--- config.mk ---
export PLATFORM = asap7
export DESIGN_NAME = packet_rr_arbiter
export DESIGN_NICKNAME = d
export VERILOG_FILES = /design/src/rtl/router_pkg.sv /design/src/rtl/rr_pick.sv /design/src/rtl/packet_rr_arbiter.sv
export SDC_FILE = /design/constraint.sdc
export NUM_CORES = 1
export LEC_CHECK = 0
export BUFFER_PORTS_ARGS = -buffer_cell BUFx2_ASAP7_75t_R
export CAP_MARGIN = 20
export CORE_UTILIZATION = 49
export CORNER = TC
export CTS_CLUSTER_SIZE = 8
export DETAILED_ROUTE_END_ITERATION = 16
export GPL_TIMING_DRIVEN = 0
export PLACE_DENSITY = 0.86
export SLEW_MARGIN = 20
export SYNTH_ARGS = -nofsm -noshare
export SYNTH_HDL_FRONTEND = slang
export SYNTH_SLANG_ARGS = --single-unit
--- constraint.sdc ---
# times in ps, capacitances in fF
create_clock -name clk -period 302 [get_ports clk]
set_input_delay 15.1 -clock clk [delete_from_list [all_inputs] [get_ports clk]]
set_output_delay 15.1 -clock clk [all_outputs]
set_load 0.5 [all_outputs]
--- src/rtl/router_pkg.sv ---
// Shared router definitions: packet header layout, size-field width and the
// output-arbiter state encoding.
package router_pkg;

    localparam int SIZE_BITS = 3;

    localparam logic [1:0] OFS_SRC_ID = 2'd0;
    localparam logic [1:0] OFS_DST_ID = 2'd1;
    localparam logic [1:0] OFS_SIZE   = 2'd2;
    localparam logic [1:0] OFS_DATA   = 2'd3;

    typedef enum logic [1:0] {
        ST_IDLE = 2'd0,
        ST_HDR  = 2'd1,
        ST_DATA = 2'd2,
        ST_CRC  = 2'd3
    } arb_state_e;

endpackage

--- src/rtl/rr_pick.sv ---
// Combinational round-robin picker: first requester at or after rr_ptr,
// wrapping modulo NREQ, returned both one-hot and as an index.
module rr_pick #(
    parameter int NREQ = 4,
    parameter int PW   = (NREQ > 1) ? $clog2(NREQ) : 1
) (
    input  logic [NREQ-1:0] req,
    input  logic [PW-1:0]   rr_ptr,
    output logic [NREQ-1:0] winner,
    output logic [PW-1:0]   winner_idx,
    output logic            any
);

    localparam logic [NREQ-1:0] ONE = {{(NREQ-1){1'b0}}, 1'b1};

    logic [PW-1:0] idx_s;

    // Scan from lowest to highest priority so the rr_ptr slot is written last.
    always_comb begin
        any        = |req;
        winner_idx = '0;
        idx_s      = '0;
        for (int k = NREQ - 1; k >= 0; k--) begin
            idx_s      = PW'((32'(rr_ptr) + 32'(k)) % NREQ);
            winner_idx = req[idx_s] ? idx_s : winner_idx;
        end
        winner = any ? (ONE << winner_idx) : '0;
    end

endmodule

--- src/rtl/packet_rr_arbiter.sv ---
// Output-port arbiter: grants whole packets round-robin, tracks the header to
// find the CRC byte, and muxes the granted port onto the link.
module packet_rr_arbiter
    import router_pkg::*;
#(
    parameter int NREQ      = 4,
    parameter int UWIDTH    = 8,
    parameter int SIZE_BITS = router_pkg::SIZE_BITS
) (
    input  logic                   clk,
    input  logic                   rst,
    input  logic [NREQ-1:0]        req,
    input  logic [NREQ-1:0]        in_valid,
    input  logic [NREQ*UWIDTH-1:0] in_data,
    output logic [NREQ-1:0]        in_ready,
    output logic [NREQ-1:0]        grant,
    output logic                   out_valid,
    output logic [UWIDTH-1:0]      out_data,
    input  logic                   out_ready,
    output logic                   out_sop,
    output logic                   out_eop
);

    localparam int PW = (NREQ > 1) ? $clog2(NREQ) : 1;

    arb_state_e            state_r;
    logic [NREQ-1:0]       grant_r;
    logic [PW-1:0]         gidx_r;
    logic [PW-1:0]         rr_ptr_r;
    logic [1:0]            byte_cnt_r;
    logic [SIZE_BITS-1:0]  dsz_r;

    logic [NREQ-1:0]       pick_onehot_s;
    logic [PW-1:0]         pick_idx_s;
    logic                  pick_any_s;
    logic                  out_valid_s;
    logic [UWIDTH-1:0]     out_data_s;
    logic                  beat_s;

    rr_pick #(.NREQ(NREQ), .PW(PW)) u_pick (
        .req        (req),
        .rr_ptr     (rr_ptr_r),
        .winner     (pick_onehot_s),
        .winner_idx (pick_idx_s),
        .any        (pick_any_s)
    );

    // AND-OR mux of the granted port; an all-zero grant yields zero outputs.
    always_comb begin
        out_valid_s = 1'b0;
        out_data_s  = '0;
        for (int i = 0; i < NREQ; i++) begin
            out_valid_s = out_valid_s | (grant_r[i] & in_valid[i]);
            out_data_s  = out_data_s | (in_data[i*UWIDTH +: UWIDTH] & {UWIDTH{grant_r[i]}});
        end
    end

    assign beat_s    = out_valid_s & out_ready;
    assign out_valid = out_valid_s;
    assign out_data  = out_data_s;
    assign grant     = grant_r;
    assign in_ready  = {NREQ{out_ready}} & grant_r;
    assign out_sop   = out_valid_s & (state_r == ST_HDR) & (byte_cnt_r == OFS_SRC_ID);
    assign out_eop   = out_valid_s & (state_r == ST_CRC);

    // Packet FSM: arbitrate in IDLE, then follow header/payload/CRC on beats only.
    always_ff @(posedge clk) begin
        if (rst) begin
            state_r    <= ST_IDLE;
            grant_r    <= '0;
            gidx_r     <= '0;
            rr_ptr_r   <= '0;
            byte_cnt_r <= 2'd0;
            dsz_r      <= '0;
        end else begin
            case (state_r)
                ST_IDLE: begin
                    if (pick_any_s) begin
                        grant_r    <= pick_onehot_s;
                        gidx_r     <= pick_idx_s;
                        byte_cnt_r <= 2'd0;
                        state_r    <= ST_HDR;
                    end
                end
                ST_HDR: begin
                    if (beat_s) begin
                        byte_cnt_r <= byte_cnt_r + 2'd1;
                        if (byte_cnt_r == OFS_SIZE) begin
                            dsz_r   <= out_data_s[SIZE_BITS-1:0];
                            state_r <= (out_data_s[SIZE_BITS-1:0] != '0) ? ST_DATA : ST_CRC;
                        end
                    end
                end
                ST_DATA: begin
                    if (beat_s) begin
                        dsz_r <= dsz_r - SIZE_BITS'(1);
                        if (dsz_r == SIZE_BITS'(1)) begin
                            state_r <= ST_CRC;
                        end
                    end
                end
                ST_CRC: begin
                    if (beat_s) begin
                        grant_r  <= '0;
                        rr_ptr_r <= (gidx_r == PW'(NREQ - 1)) ? '0 : gidx_r + PW'(1);
                        state_r  <= ST_IDLE;
                    end
                end
                default: begin
                    grant_r <= '0;
                    state_r <= ST_IDLE;
                end
            endcase
        end
    end

endmodule

==> results by group, run 1 <==
Outcome
  – Status: complete, no violations

Power and ir drop
  – Total power draw: 0.177 mW
  – Internal Pwr Total: 0.119 mW
  – Clock Power Share: 18.7%
  – Switch Pwr: 0.0581 mW
  – Sw frac: 32.8%
  – Sequential Power Share: 37.3%
  – Worst VDD drop: 2.37 mV
  – Leakage: 23.2 nW
  – Gate power share: 44.0%
  – Power density cells: 7110 nW/µm²

Critical path
  – WS Path Type: reg -> out
  – RR Startpoint: state_r[0]$_SDFFE_PP0P_
  – Endpoint type of the worst setup path: output port
  – R2r setup slk: 58 ps
  – Critical path peak fanout: 8
  – Arrival @ worst endpoint: 257 ps
  – Critical path data required time: 287 ps
  – Worst R2R Path Depth: 7
  – FF-to-FF End: dsz_r[2]$_SDFFE_PP0P_
  – CP startpoint: grant[1]$_SDFFE_PP0P_
  – Crit start category: register

Die
  – I/O pins: 62
  – Row cnt: 22
  – Die Ht: 8.21 µm
  – DIE AREA: 67.5 µm²
  – Initial Util: 51.8%
  – Chip width: 8.21 µm
  – Core ar.: 36.6 µm²

Timing
  – Crit share post-route: 90.2%
  – Setup tns final: 0 ps
  – Hold Vio Cnt, Final: 0
  – Post-route minimum period: 272 ps
  – RSZ-0062 raised after global routing: no
  – Setup violators final: 0
  – Maximum clock rate: 3.67 GHz
  – Max-slew violation count: 0
  – Worst-margin pin slew: 62.5 ps
  – PnR worst setup slack: 29.7 ps
  – Rel. slew slack: 80.5%
  – Final Skew: 3.08 ps

Layout
  – Synthesis-to-finish area growth: 31.8%
  – Nets: 260
  – N_diodes: 0
  – Commonest non-fill, non-tap cells in the layout: BUFx2, DFFHQNx1, AO22x1
  – Final instance area: 24.9 µm²
  – Share of cells above drive strength 1: 55.1%
  – Fillers: 194
  – Util after Layout: 68.2%
  – Most common cell after layout, fill and taps aside: BUFx2

Yosys
  – Synth Warn #: 1
  – Synth Register Bits: 15
  – Most used DFF post-synth: DFFHQNx1
  – Post-synthesis sequential area ratio: 23.1%
  – Largest family of logic cells by synthesized area: compound AO/OA/AOI/OAI gates
  – Net Count, Synth: 194
  – Synth area leader: DFFHQNx1
  – Compound-Gate Fraction of Synth Area: 40.8%
  – Mean Syn Cell Area: 0.125 µm²
  – Top-area cell type share of the netlist area: 23.1%
  – Adder-cell area share of the yosys netlist: 0%
  – Top post-synthesis cells by area: DFFHQNx1, AO22x1, OA211x2
  – Simple-gate area share of the yosys netlist: 22.3%
  – Synth Instances: 151
  – Xor/xnor share of the synthesized area: 0.847%
  – Distinct cell type count after synthesis: 38
  – Async S/R FF share, synth: 0%
  – Synthesized cell area: 18.9 µm²

Routing
  – Vias per inst: 6.75
  – DRT antenna net count: 0
  – Final WL: 480 µm
  – Vias post-DR: 1756
  – TritonRoute pass-1 iters: 2
  – Routed len/inst: 1.85 µm
  – Initial DRC count: 34
  – # DRC: 0

Min path
  – HP Class: in -> reg
  – HP Start: rst
  – Hold Path Cell Cnt: 3
  – Hold EP: dsz_r[0]$_SDFFE_PP0P_

Place
  – Placer Congestion: 0.550
  – Post-DP Area: 24.6 µm²
  – Buffers on Ports: 60
  – DP Worst Slack: 59.7 ps
  – DP HPWL: 410 µm

GRT
  – GRT Total Usage: 9.03%
  – Number of global-route vias before repair: 1761
  – Global-route wire length before repair: 774 µm
  – Gr ovfl total: 0
  – Largest net degree at the start of global routing: 11

CTS
  – CTS buffer count: 3
  – Root Buffer: BUFx2
  – CTS tree: done
  – CTS Buffer Depth: 2
  – Clock transition at path regs: 29 ps
  – Sink Count: 15
  – CTS resizes: 0
  – H-tree lvl count: 1
  – Skew-Pair Late Insertion Delay: 43 ps

Job
  – Max-cap violations: 0
==> synth_stat cells (all sizes together) (3+ instances only) <==
| library cell | n |
|---|---|
| BUF | 16 |
| DFFHQN | 15 |
| INV | 14 |
| AO22 | 13 |
| AND3 | 10 |
| NAND2 | 10 |
| OA21 | 9 |
| OA211 | 8 |
| AND2 | 7 |
| AO221 | 7 |
| AO21 | 6 |
| NOR2 | 5 |
| OAI21 | 4 |
| OR2 | 4 |
| AND4 | 3 |
| AOI21 | 3 |
| AOI221 | 3 |
==> state kept, by name (all words and copies together), names as in the netlist <==
| name | flops |
|---|---|
| byte_cnt_r | 2 |
| dsz_r | 3 |
| gidx_r | 2 |
| grant | 4 |
| rr_ptr_r | 2 |
| state_r | 2 |
==> metal layers <==
| layer | up-vias | track usage, % | wire length (µm) |
|---|---|---|---|
| M1 | 687 | - | - |
| M2 | 889 | 16.2 | 139 |
| M3 | 119 | 19.5 | 233 |
| M4 | 61 | 1.97 | 34 |
| M5 | 0 | 6.57 | 72 |
| M6 | 0 | 0 | 0 |
| M7 | - | 0 | 0 |
==> worst max path at each step <==
| stage | end | slack [ps] | depth (start not counted) |
|---|---|---|---|
| final | out_sop | 30 | 6 |
| after global routing | out_sop | 20 | 6 |
| after CTS | out_sop | 28 | 6 |
| after detailed placement | dsz_r[2]$_SDFFE_PP0P_ | 60 | 7 |
| after global placement | dsz_r[2]$_SDFFE_PP0P_ | 61 | 7 |
| after floorplan | dsz_r[2]$_SDFFE_PP0P_ | 68 | 7 |
==> logic make-up (layout without fill, tap and decap cells) <==
kind of cell,Yosys count,count (layout)
AOI/OAI and AO/OA,60,60
and+or+nand+nor,45,45
buffers and inverters,30,95
DFF,15,15
xor gates and xnor gates,1,1
==> power by group through the flow <==
stage,clock [mW],sequential [mW],combinational [mW]
finish,0.0332,0.0661,0.0780
CTS,0.0329,0.0662,0.0781
global route,0.0345,0.0664,0.0816
global placement,0,0.0686,0.0763
floorplan,0,0.0685,0.0553
detailed placement,0,0.0687,0.0777
==> stage by stage <==
| stage | hold WS, ps | cells |
|---|---|---|
| global placement | 42.6 | 255 |
| CTS | 8.52 | 260 |
| finish | 7.25 | 260 |
| global route | 8.23 | 260 |
| floorplan | 38.6 | 151 |
| detailed placement | 44.0 | 255 |
==> critical path, cell delays in order, from the launching register on <==
cell and delay (ps):
DFFHQNx1 61, INVx3 16, AO22x1 35, OR2x2 26
BUFx3 24, AND4x1 32, BUFx2 18
==> final cells by class <==
type | count | area, µm² | area share [%]
plain buffers | 16 | 1.76 | 7.07
clock buffers | 4 | 0.292 | 1.17
inverters | 14 | 0.671 | 2.69
multi-input cells | 106 | 12.1 | 48.6
flip-flops and latches | 15 | 4.37 | 17.5
well taps | 44 | 1.28 | 5.14
repair buffers | 61 | 4.45 | 17.8
==> what timing repair did <==
item / 4_1_cts / 5_1_grt
setup buffers: 0 / 0
endpoints found under the hold margin: 3 / 0
hold buffers: 1 / 0
(Power assumes the default switching activity.)
==> run 2, diff against run 1 <==
--- a/config.mk
+++ b/config.mk
@@ -7,12 +7,12 @@
 export LEC_CHECK = 0
 export BUFFER_PORTS_ARGS = -buffer_cell BUFx2_ASAP7_75t_R
 export CAP_MARGIN = 20
-export CORE_UTILIZATION = 49
+export CORE_UTILIZATION = 35
 export CORNER = TC
 export CTS_CLUSTER_SIZE = 8
 export DETAILED_ROUTE_END_ITERATION = 16
 export GPL_TIMING_DRIVEN = 0
-export PLACE_DENSITY = 0.86
+export PLACE_DENSITY = 0.67
 export SLEW_MARGIN = 20
 export SYNTH_ARGS = -nofsm -noshare
 export SYNTH_HDL_FRONTEND = slang
==> results by group, run 2 (synthesized netlist as in run 1, its figures left out) <==
Critical path
  – CP delay by family, top: flip-flops
  – Crit path largest cell delay: 60 ps (about the same)
  – Critical path data required time: 287 ps (about the same)
  – Slowest library cell on the worst path: DFFHQNx1
  – Endpoint type of the worst setup path: output port
  – WS Path Type: reg -> out
  – RR Startpoint: state_r[0]$_SDFFE_PP0P_
  – Arrival @ worst endpoint: 257 ps (about the same)
  – Crit start category: register
  – Crit-path cells: INVx3, AO22x1, OR2x2, BUFx3, AND4x1, BUFx2
  – Buf/Inv on CP: 3 (unchanged)
  – CP startpoint: grant[1]$_SDFFE_PP0P_
  – Critical path peak fanout: 8 (unchanged)

Timing
  – Post-route minimum period: 272 ps (-0.414 ps)
  – Crit share post-route: 90.0% (-0.14 points)
  – Setup violators final: 0 (unchanged)
  – RSZ-0062 raised after global routing: no
  – Rel. slew slack: 80.3% (-0.17 points)
  – Max-slew violation count: 0 (unchanged)
  – Final Skew: 3.63 ps (+0.550 ps)
  – Setup tns final: 0 ps (unchanged)
  – Worst-margin pin slew: 63.0 ps (+0.531 ps)
  – Hold Vio Cnt, Final: 0 (unchanged)
  – Maximum clock rate: 3.68 GHz (+0.15%)

CTS
  – CTS Buffer Depth: 2 (unchanged)
  – CTS resizes: 0 (unchanged)
  – Root Buffer: BUFx2
  – H-tree lvl count: 1 (unchanged)
  – Sink Count: 15 (unchanged)
  – Setup Fix Bufs, Post-CTS: 0 (unchanged)
  – CTS tree: done
  – CTS buffer count: 3 (unchanged)
  – Skew-Pair Late Insertion Delay: 44 ps (about the same)
  – Clock transition at path regs: 30 ps (about the same)

Die
  – Chip width: 9.35 µm (+14%)
  – Row cnt: 26 (+18%)
  – DIE AREA: 87.5 µm² (+30%)
  – Core ar.: 51.2 µm² (+40%)
  – I/O pins: 62 (unchanged)
  – Initial Util: 37.0% (-15 points)
  – Die Ht: 9.35 µm (+14%)

GRT
  – Global-route wire length before repair: 729 µm (-5.8%)
  – GR Util M4: 2.39% (+0.43 points)
  – M3 Track Usage GR: 11.8% (-7.7 points)
  – Gr ovfl total: 0 (unchanged)
  – Number of global-route vias before repair: 1610 (-8.6%)
  – GRT Total Usage: 6.45% (-2.6 points)
  – Global routing M2 resource utilization: 13.1% (-3.1 points)
  – GR peak layer: M2
  – Largest net degree at the start of global routing: 11 (unchanged)

Place
  – Dpl cells: 263 (+3.1%)
  – Placer Congestion: 0.532 (-3.3%)
  – Buffers on Ports: 60 (unchanged)
  – DP HPWL: 372 µm (-9.2%)

Power and ir drop
  – Power density cells: 7410 nW/µm² (+4.2%)
  – Worst VDD drop: 2.00 mV (-15%)
  – Leakage: 23.5 nW (+1.0%)

Min path
  – HP Start: rst
  – HP Class: in -> reg

Routing
  – DRT antenna net count: 0 (unchanged)
  – Initial DRC count: 32 (-5.9%)
  – TritonRoute pass-1 iters: 4 (+2)
  – Routed len/inst: 1.67 µm (-9.5%)
  – Vias per inst: 6.32 (-6.4%)
  – Final WL: 448 µm (-6.7%)
  – # DRC: 0 (unchanged)
  – Vias post-DR: 1695 (-3.5%)

Layout
  – Share of cells above drive strength 1: 55.1% (unchanged)
  – Most common cell after layout, fill and taps aside: BUFx2
  – Max FFs per register: 4 (unchanged)
  – Area of the multi-input gates: 12.1 µm² (unchanged)
  – Commonest non-fill, non-tap cells in the layout: BUFx2, DFFHQNx1, AO22x1
  – Sequential Area: 4.37 µm² (unchanged)
  – Nets: 260 (unchanged)
  – Fillers: 293 (+51%)
  – Post-Layout Cell Count: 268 (+3.1%)
  – N_diodes: 0 (unchanged)
  – Synthesis-to-finish area growth: 33.7%

Job
  – Max-cap violations: 0 (unchanged)

Outcome
  – Status: complete, no violations
-- run 2: timing repair --
| item | 4_1_cts | 5_1_grt |
|---|---|---|
| hold buffers | 1 | 0 |
| endpoints found under the setup margin | 0 | 0 |
| endpoints found under the hold margin | 3 | 0 |
-- run 2: power breakdown --
| part | total, mW | switching, mW | internal [mW] | leakage, nW |
|---|---|---|---|---|
| clock | 0.0443 | 0.0202 | 0.0241 | 0.512 |
| combinational | 0.0772 | 0.0354 | 0.0417 | 19.6 |
| sequential | 0.0660 | 0.00222 | 0.0638 | 3.33 |
| total | 0.187 | 0.0578 | 0.130 | 23.5 |
-- run 2: final cells by class --
type,instances,share of cell area (%)
buffer,16,6.97
multi-input combinational,106,47.9
inverter,14,2.65
timing repair buffer,61,17.6
sequential,15,17.3
tap,52,5.99
clock buffer,4,1.67
-- run 2: final timing paths --
| kind | slack, ps | cells after the start | endpoint |
|---|---|---|---|
| worst max-delay path | 30 | 6 | out_sop |
| worst min-delay path | 7 | 3 | state_r[0]$_SDFFE_PP0P_ |
| worst max register to register | 62 | 6 | rr_ptr_r[0]$_SDFFE_PP0P_ |
| worst min register to register | 77 | 2 | state_r[1]$_SDFFE_PP0P_ |
-- run 2: per-stage QoR --
step | total power, mW | cell area (µm²) | worst slack [ps] | util (%) | hold WS, ps
floorplan | 0.124 | 18.9 | 67.8 | - | 38.6
global placement | 0.146 | 24.8 | 60.3 | 48.5 | 43.5
detailed placement | 0.146 | 24.8 | 61.6 | 48.5 | 43.5
CTS | 0.189 | 25.3 | 27.4 | 49.5 | 6.68
global route | 0.194 | 25.3 | 20.6 | 49.5 | 7.85
finish | 0.187 | 25.3 | 30.1 | 49.5 | 6.80
-- run 2: worst register-to-register path, stage by stage (launching register included) --
cell,delay (ps)
DFFHQNx1,55
BUFx4f,28
INVx1,36
AND3x1,38
OAI21x1,28
NAND2x1,18
OA211x2,28
-- run 2: routing by layer --
metal	up-vias	part of all wire [%]	wire length, µm
M7	-	0	0
M1	687	-	-
M3	109	44	195
M6	0	0	0
M2	841	35	158
M4	58	7.8	35
M5	0	13	59
==> run 3, diff against run 2 <==
--- a/config.mk
+++ b/config.mk
@@ -12,6 +12,7 @@
 export CTS_CLUSTER_SIZE = 8
 export DETAILED_ROUTE_END_ITERATION = 16
 export GPL_TIMING_DRIVEN = 0
+export MAX_ROUTING_LAYER = M5
 export PLACE_DENSITY = 0.67
 export SLEW_MARGIN = 20
 export SYNTH_ARGS = -nofsm -noshare
==> results by group, run 3 (synthesized netlist as in run 1, its figures left out) <==
Outcome
  – Status: complete, no violations

Timing
  – Setup tns final: 0 ps (unchanged)
  – Maximum clock rate: 3.68 GHz (about the same)
  – Final Skew: 3.66 ps (+0.0321 ps)
  – RSZ-0062 raised after global routing: no
  – Max-slew violation count: 0 (unchanged)
  – Post-route minimum period: 272 ps (-0.0170 ps)
  – Setup violators final: 0 (unchanged)
  – Worst-margin pin slew: 64.0 ps (+0.958 ps)
  – Rel. slew slack: 80.0% (-0.30 points)
  – Hold Vio Cnt, Final: 0 (unchanged)
  – Crit share post-route: 90.0% (about the same)

Routing
  – TritonRoute pass-1 iters: 3 (-1)
  – # DRC: 0 (unchanged)
  – DRT antenna net count: 0 (unchanged)
  – Vias per inst: 6.41 (+1.4%)
  – Routed len/inst: 1.68 µm (+0.22%)
  – Initial DRC count: 15 (-53%)
  – Final WL: 449 µm (+0.22%)
  – Vias post-DR: 1719 (+1.4%)

Critical path
  – Arrival @ worst endpoint: 257 ps (about the same)
  – Critical path data required time: 287 ps (about the same)
  – R2r setup slk: 61 ps (about the same)
  – Crit-path cells: INVx3, AO22x1, OR2x2, BUFx3, AND4x1, BUFx2
  – Crit path largest cell delay: 60 ps (about the same)
  – Slowest library cell on the worst path: DFFHQNx1
  – Critical path peak fanout: 8 (unchanged)
  – Crit start category: register
  – WS Path Type: reg -> out
  – Endpoint type of the worst setup path: output port

Die
  – Row cnt: 26 (unchanged)
  – Initial Util: 37.0% (unchanged)
  – Core ar.: 51.2 µm² (unchanged)
  – DIE AREA: 87.5 µm² (unchanged)
  – Die Ht: 9.35 µm (unchanged)
  – I/O pins: 62 (unchanged)
  – Chip width: 9.35 µm (unchanged)

Layout
  – N_diodes: 0 (unchanged)
  – Max FFs per register: 4 (unchanged)
  – Most common cell after layout, fill and taps aside: BUFx2
  – Util after Layout: 49.5% (unchanged)
  – Synthesis-to-finish area growth: 33.7% (unchanged)
  – Share of cells above drive strength 1: 55.1% (unchanged)
  – Commonest non-fill, non-tap cells in the layout: BUFx2, DFFHQNx1, AO22x1
  – Nets: 260 (unchanged)

GRT
  – Gr ovfl total: 0 (unchanged)
  – GRT Total Usage: 8.39% (+1.9 points)
  – Largest net degree at the start of global routing: 11 (unchanged)
  – Number of global-route vias before repair: 1599 (-0.68%)
  – Global-route wire length before repair: 733 µm (+0.55%)

CTS
  – Skew-Pair Late Insertion Delay: 44 ps (about the same)
  – CTS resizes: 0 (unchanged)
  – H-tree lvl count: 1 (unchanged)
  – Setup Fix Bufs, Post-CTS: 0 (unchanged)
  – CTS buffer count: 3 (unchanged)
  – Sink Count: 15 (unchanged)
  – Clock transition at path regs: 30 ps (about the same)
  – Root Buffer: BUFx2
  – CTS Buffer Depth: 2 (unchanged)
  – # hold bufs at CTS: 1 (unchanged)
  – CTS tree: done

Power and ir drop
  – Gate power share: 41.1% (about the same)
  – Sw frac: 30.9% (+0.049 points)
  – Sequential Power Share: 35.2% (about the same)
  – Clock Power Share: 23.7% (about the same)
  – Switch Pwr: 0.0580 mW (+0.23%)
  – Power density cells: 7410 nW/µm² (about the same)
  – Worst VDD drop: 2.01 mV (+0.25%)
  – Leakage: 23.5 nW (unchanged)
  – Internal Pwr Total: 0.130 mW (unchanged)

Place
  – DP HPWL: 372 µm (unchanged)
  – Placer Congestion: 0.597 (+12%)
  – Buffers on Ports: 60 (unchanged)

Job
  – Max-cap violations: 0 (unchanged)

Min path
  – HP Class: in -> reg
## run 3: cell counts in the layout (fill, tap and decap cells not counted)
No cell type changed its count.
## run 3: final timing paths
kind                                start                        to  depth (start not counted)
setup reg to reg  state_r[0]$_SDFFE_PP0P_  rr_ptr_r[0]$_SDFFE_PP0P_                          6
hold reg to reg   state_r[1]$_SDFFE_PP0P_   state_r[1]$_SDFFE_PP0P_                          2
hold / removal                        rst     dsz_r[0]$_SDFFE_PP0P_                          3
setup / recovery    grant[1]$_SDFFE_PP0P_                   out_sop                          6
## run 3: metrics by stage
stage	cell area [µm²]	worst slack (ps)	std cells	hold WS [ps]	power, mW
6_report	25.3	30.1	268	6.73	0.188
4_1_cts	25.3	27.3	268	6.68	0.189
3_3_place_gp	24.8	60.2	263	43.5	0.146
3_5_place_dp	24.8	61.5	263	43.5	0.146
2_1_floorplan	18.9	67.8	151	38.6	0.124
5_1_grt	25.3	20.6	268	7.84	0.194
## run 3: layer usage
metal | vias to the layer above | routed length (µm) | track usage (%)
M1 | 687 | - | -
M2 | 850 | 163 | 13.2
M3 | 112 | 195 | 12.0
M4 | 70 | 31 | 2.20
M5 | 0 | 58 | 4.31
M6 | 0 | 0 | -
M7 | - | 0 | -
## run 3: power by group through the flow
stage | clock [mW] | sequential [mW] | combinational [mW]
global placement | 0 | 0.0687 | 0.0774
finish | 0.0444 | 0.0660 | 0.0772
CTS | 0.0450 | 0.0661 | 0.0777
floorplan | 0 | 0.0685 | 0.0553
global route | 0.0465 | 0.0662 | 0.0811
detailed placement | 0 | 0.0687 | 0.0773
## run 3: critical path, delay by kind of cell, from the launching register on
kind                   cells  cell delay, ps
AOI/OAI and AO/OA          1              35
buffers and inverters      3              58
and+or+nand+nor            2              58
DFF                        1              60
## run 3: layout make-up
type                            instances  area, µm²
Clock buffer                            4      0.423
Sequential cell                        15       4.37
Fill cell                             293       25.9
Timing Repair Buffer                   61       4.45
Buffer                                 16       1.76
Multi-Input combinational cell        106       12.1
Tap cell                               52       1.52
Inverter                               14      0.671
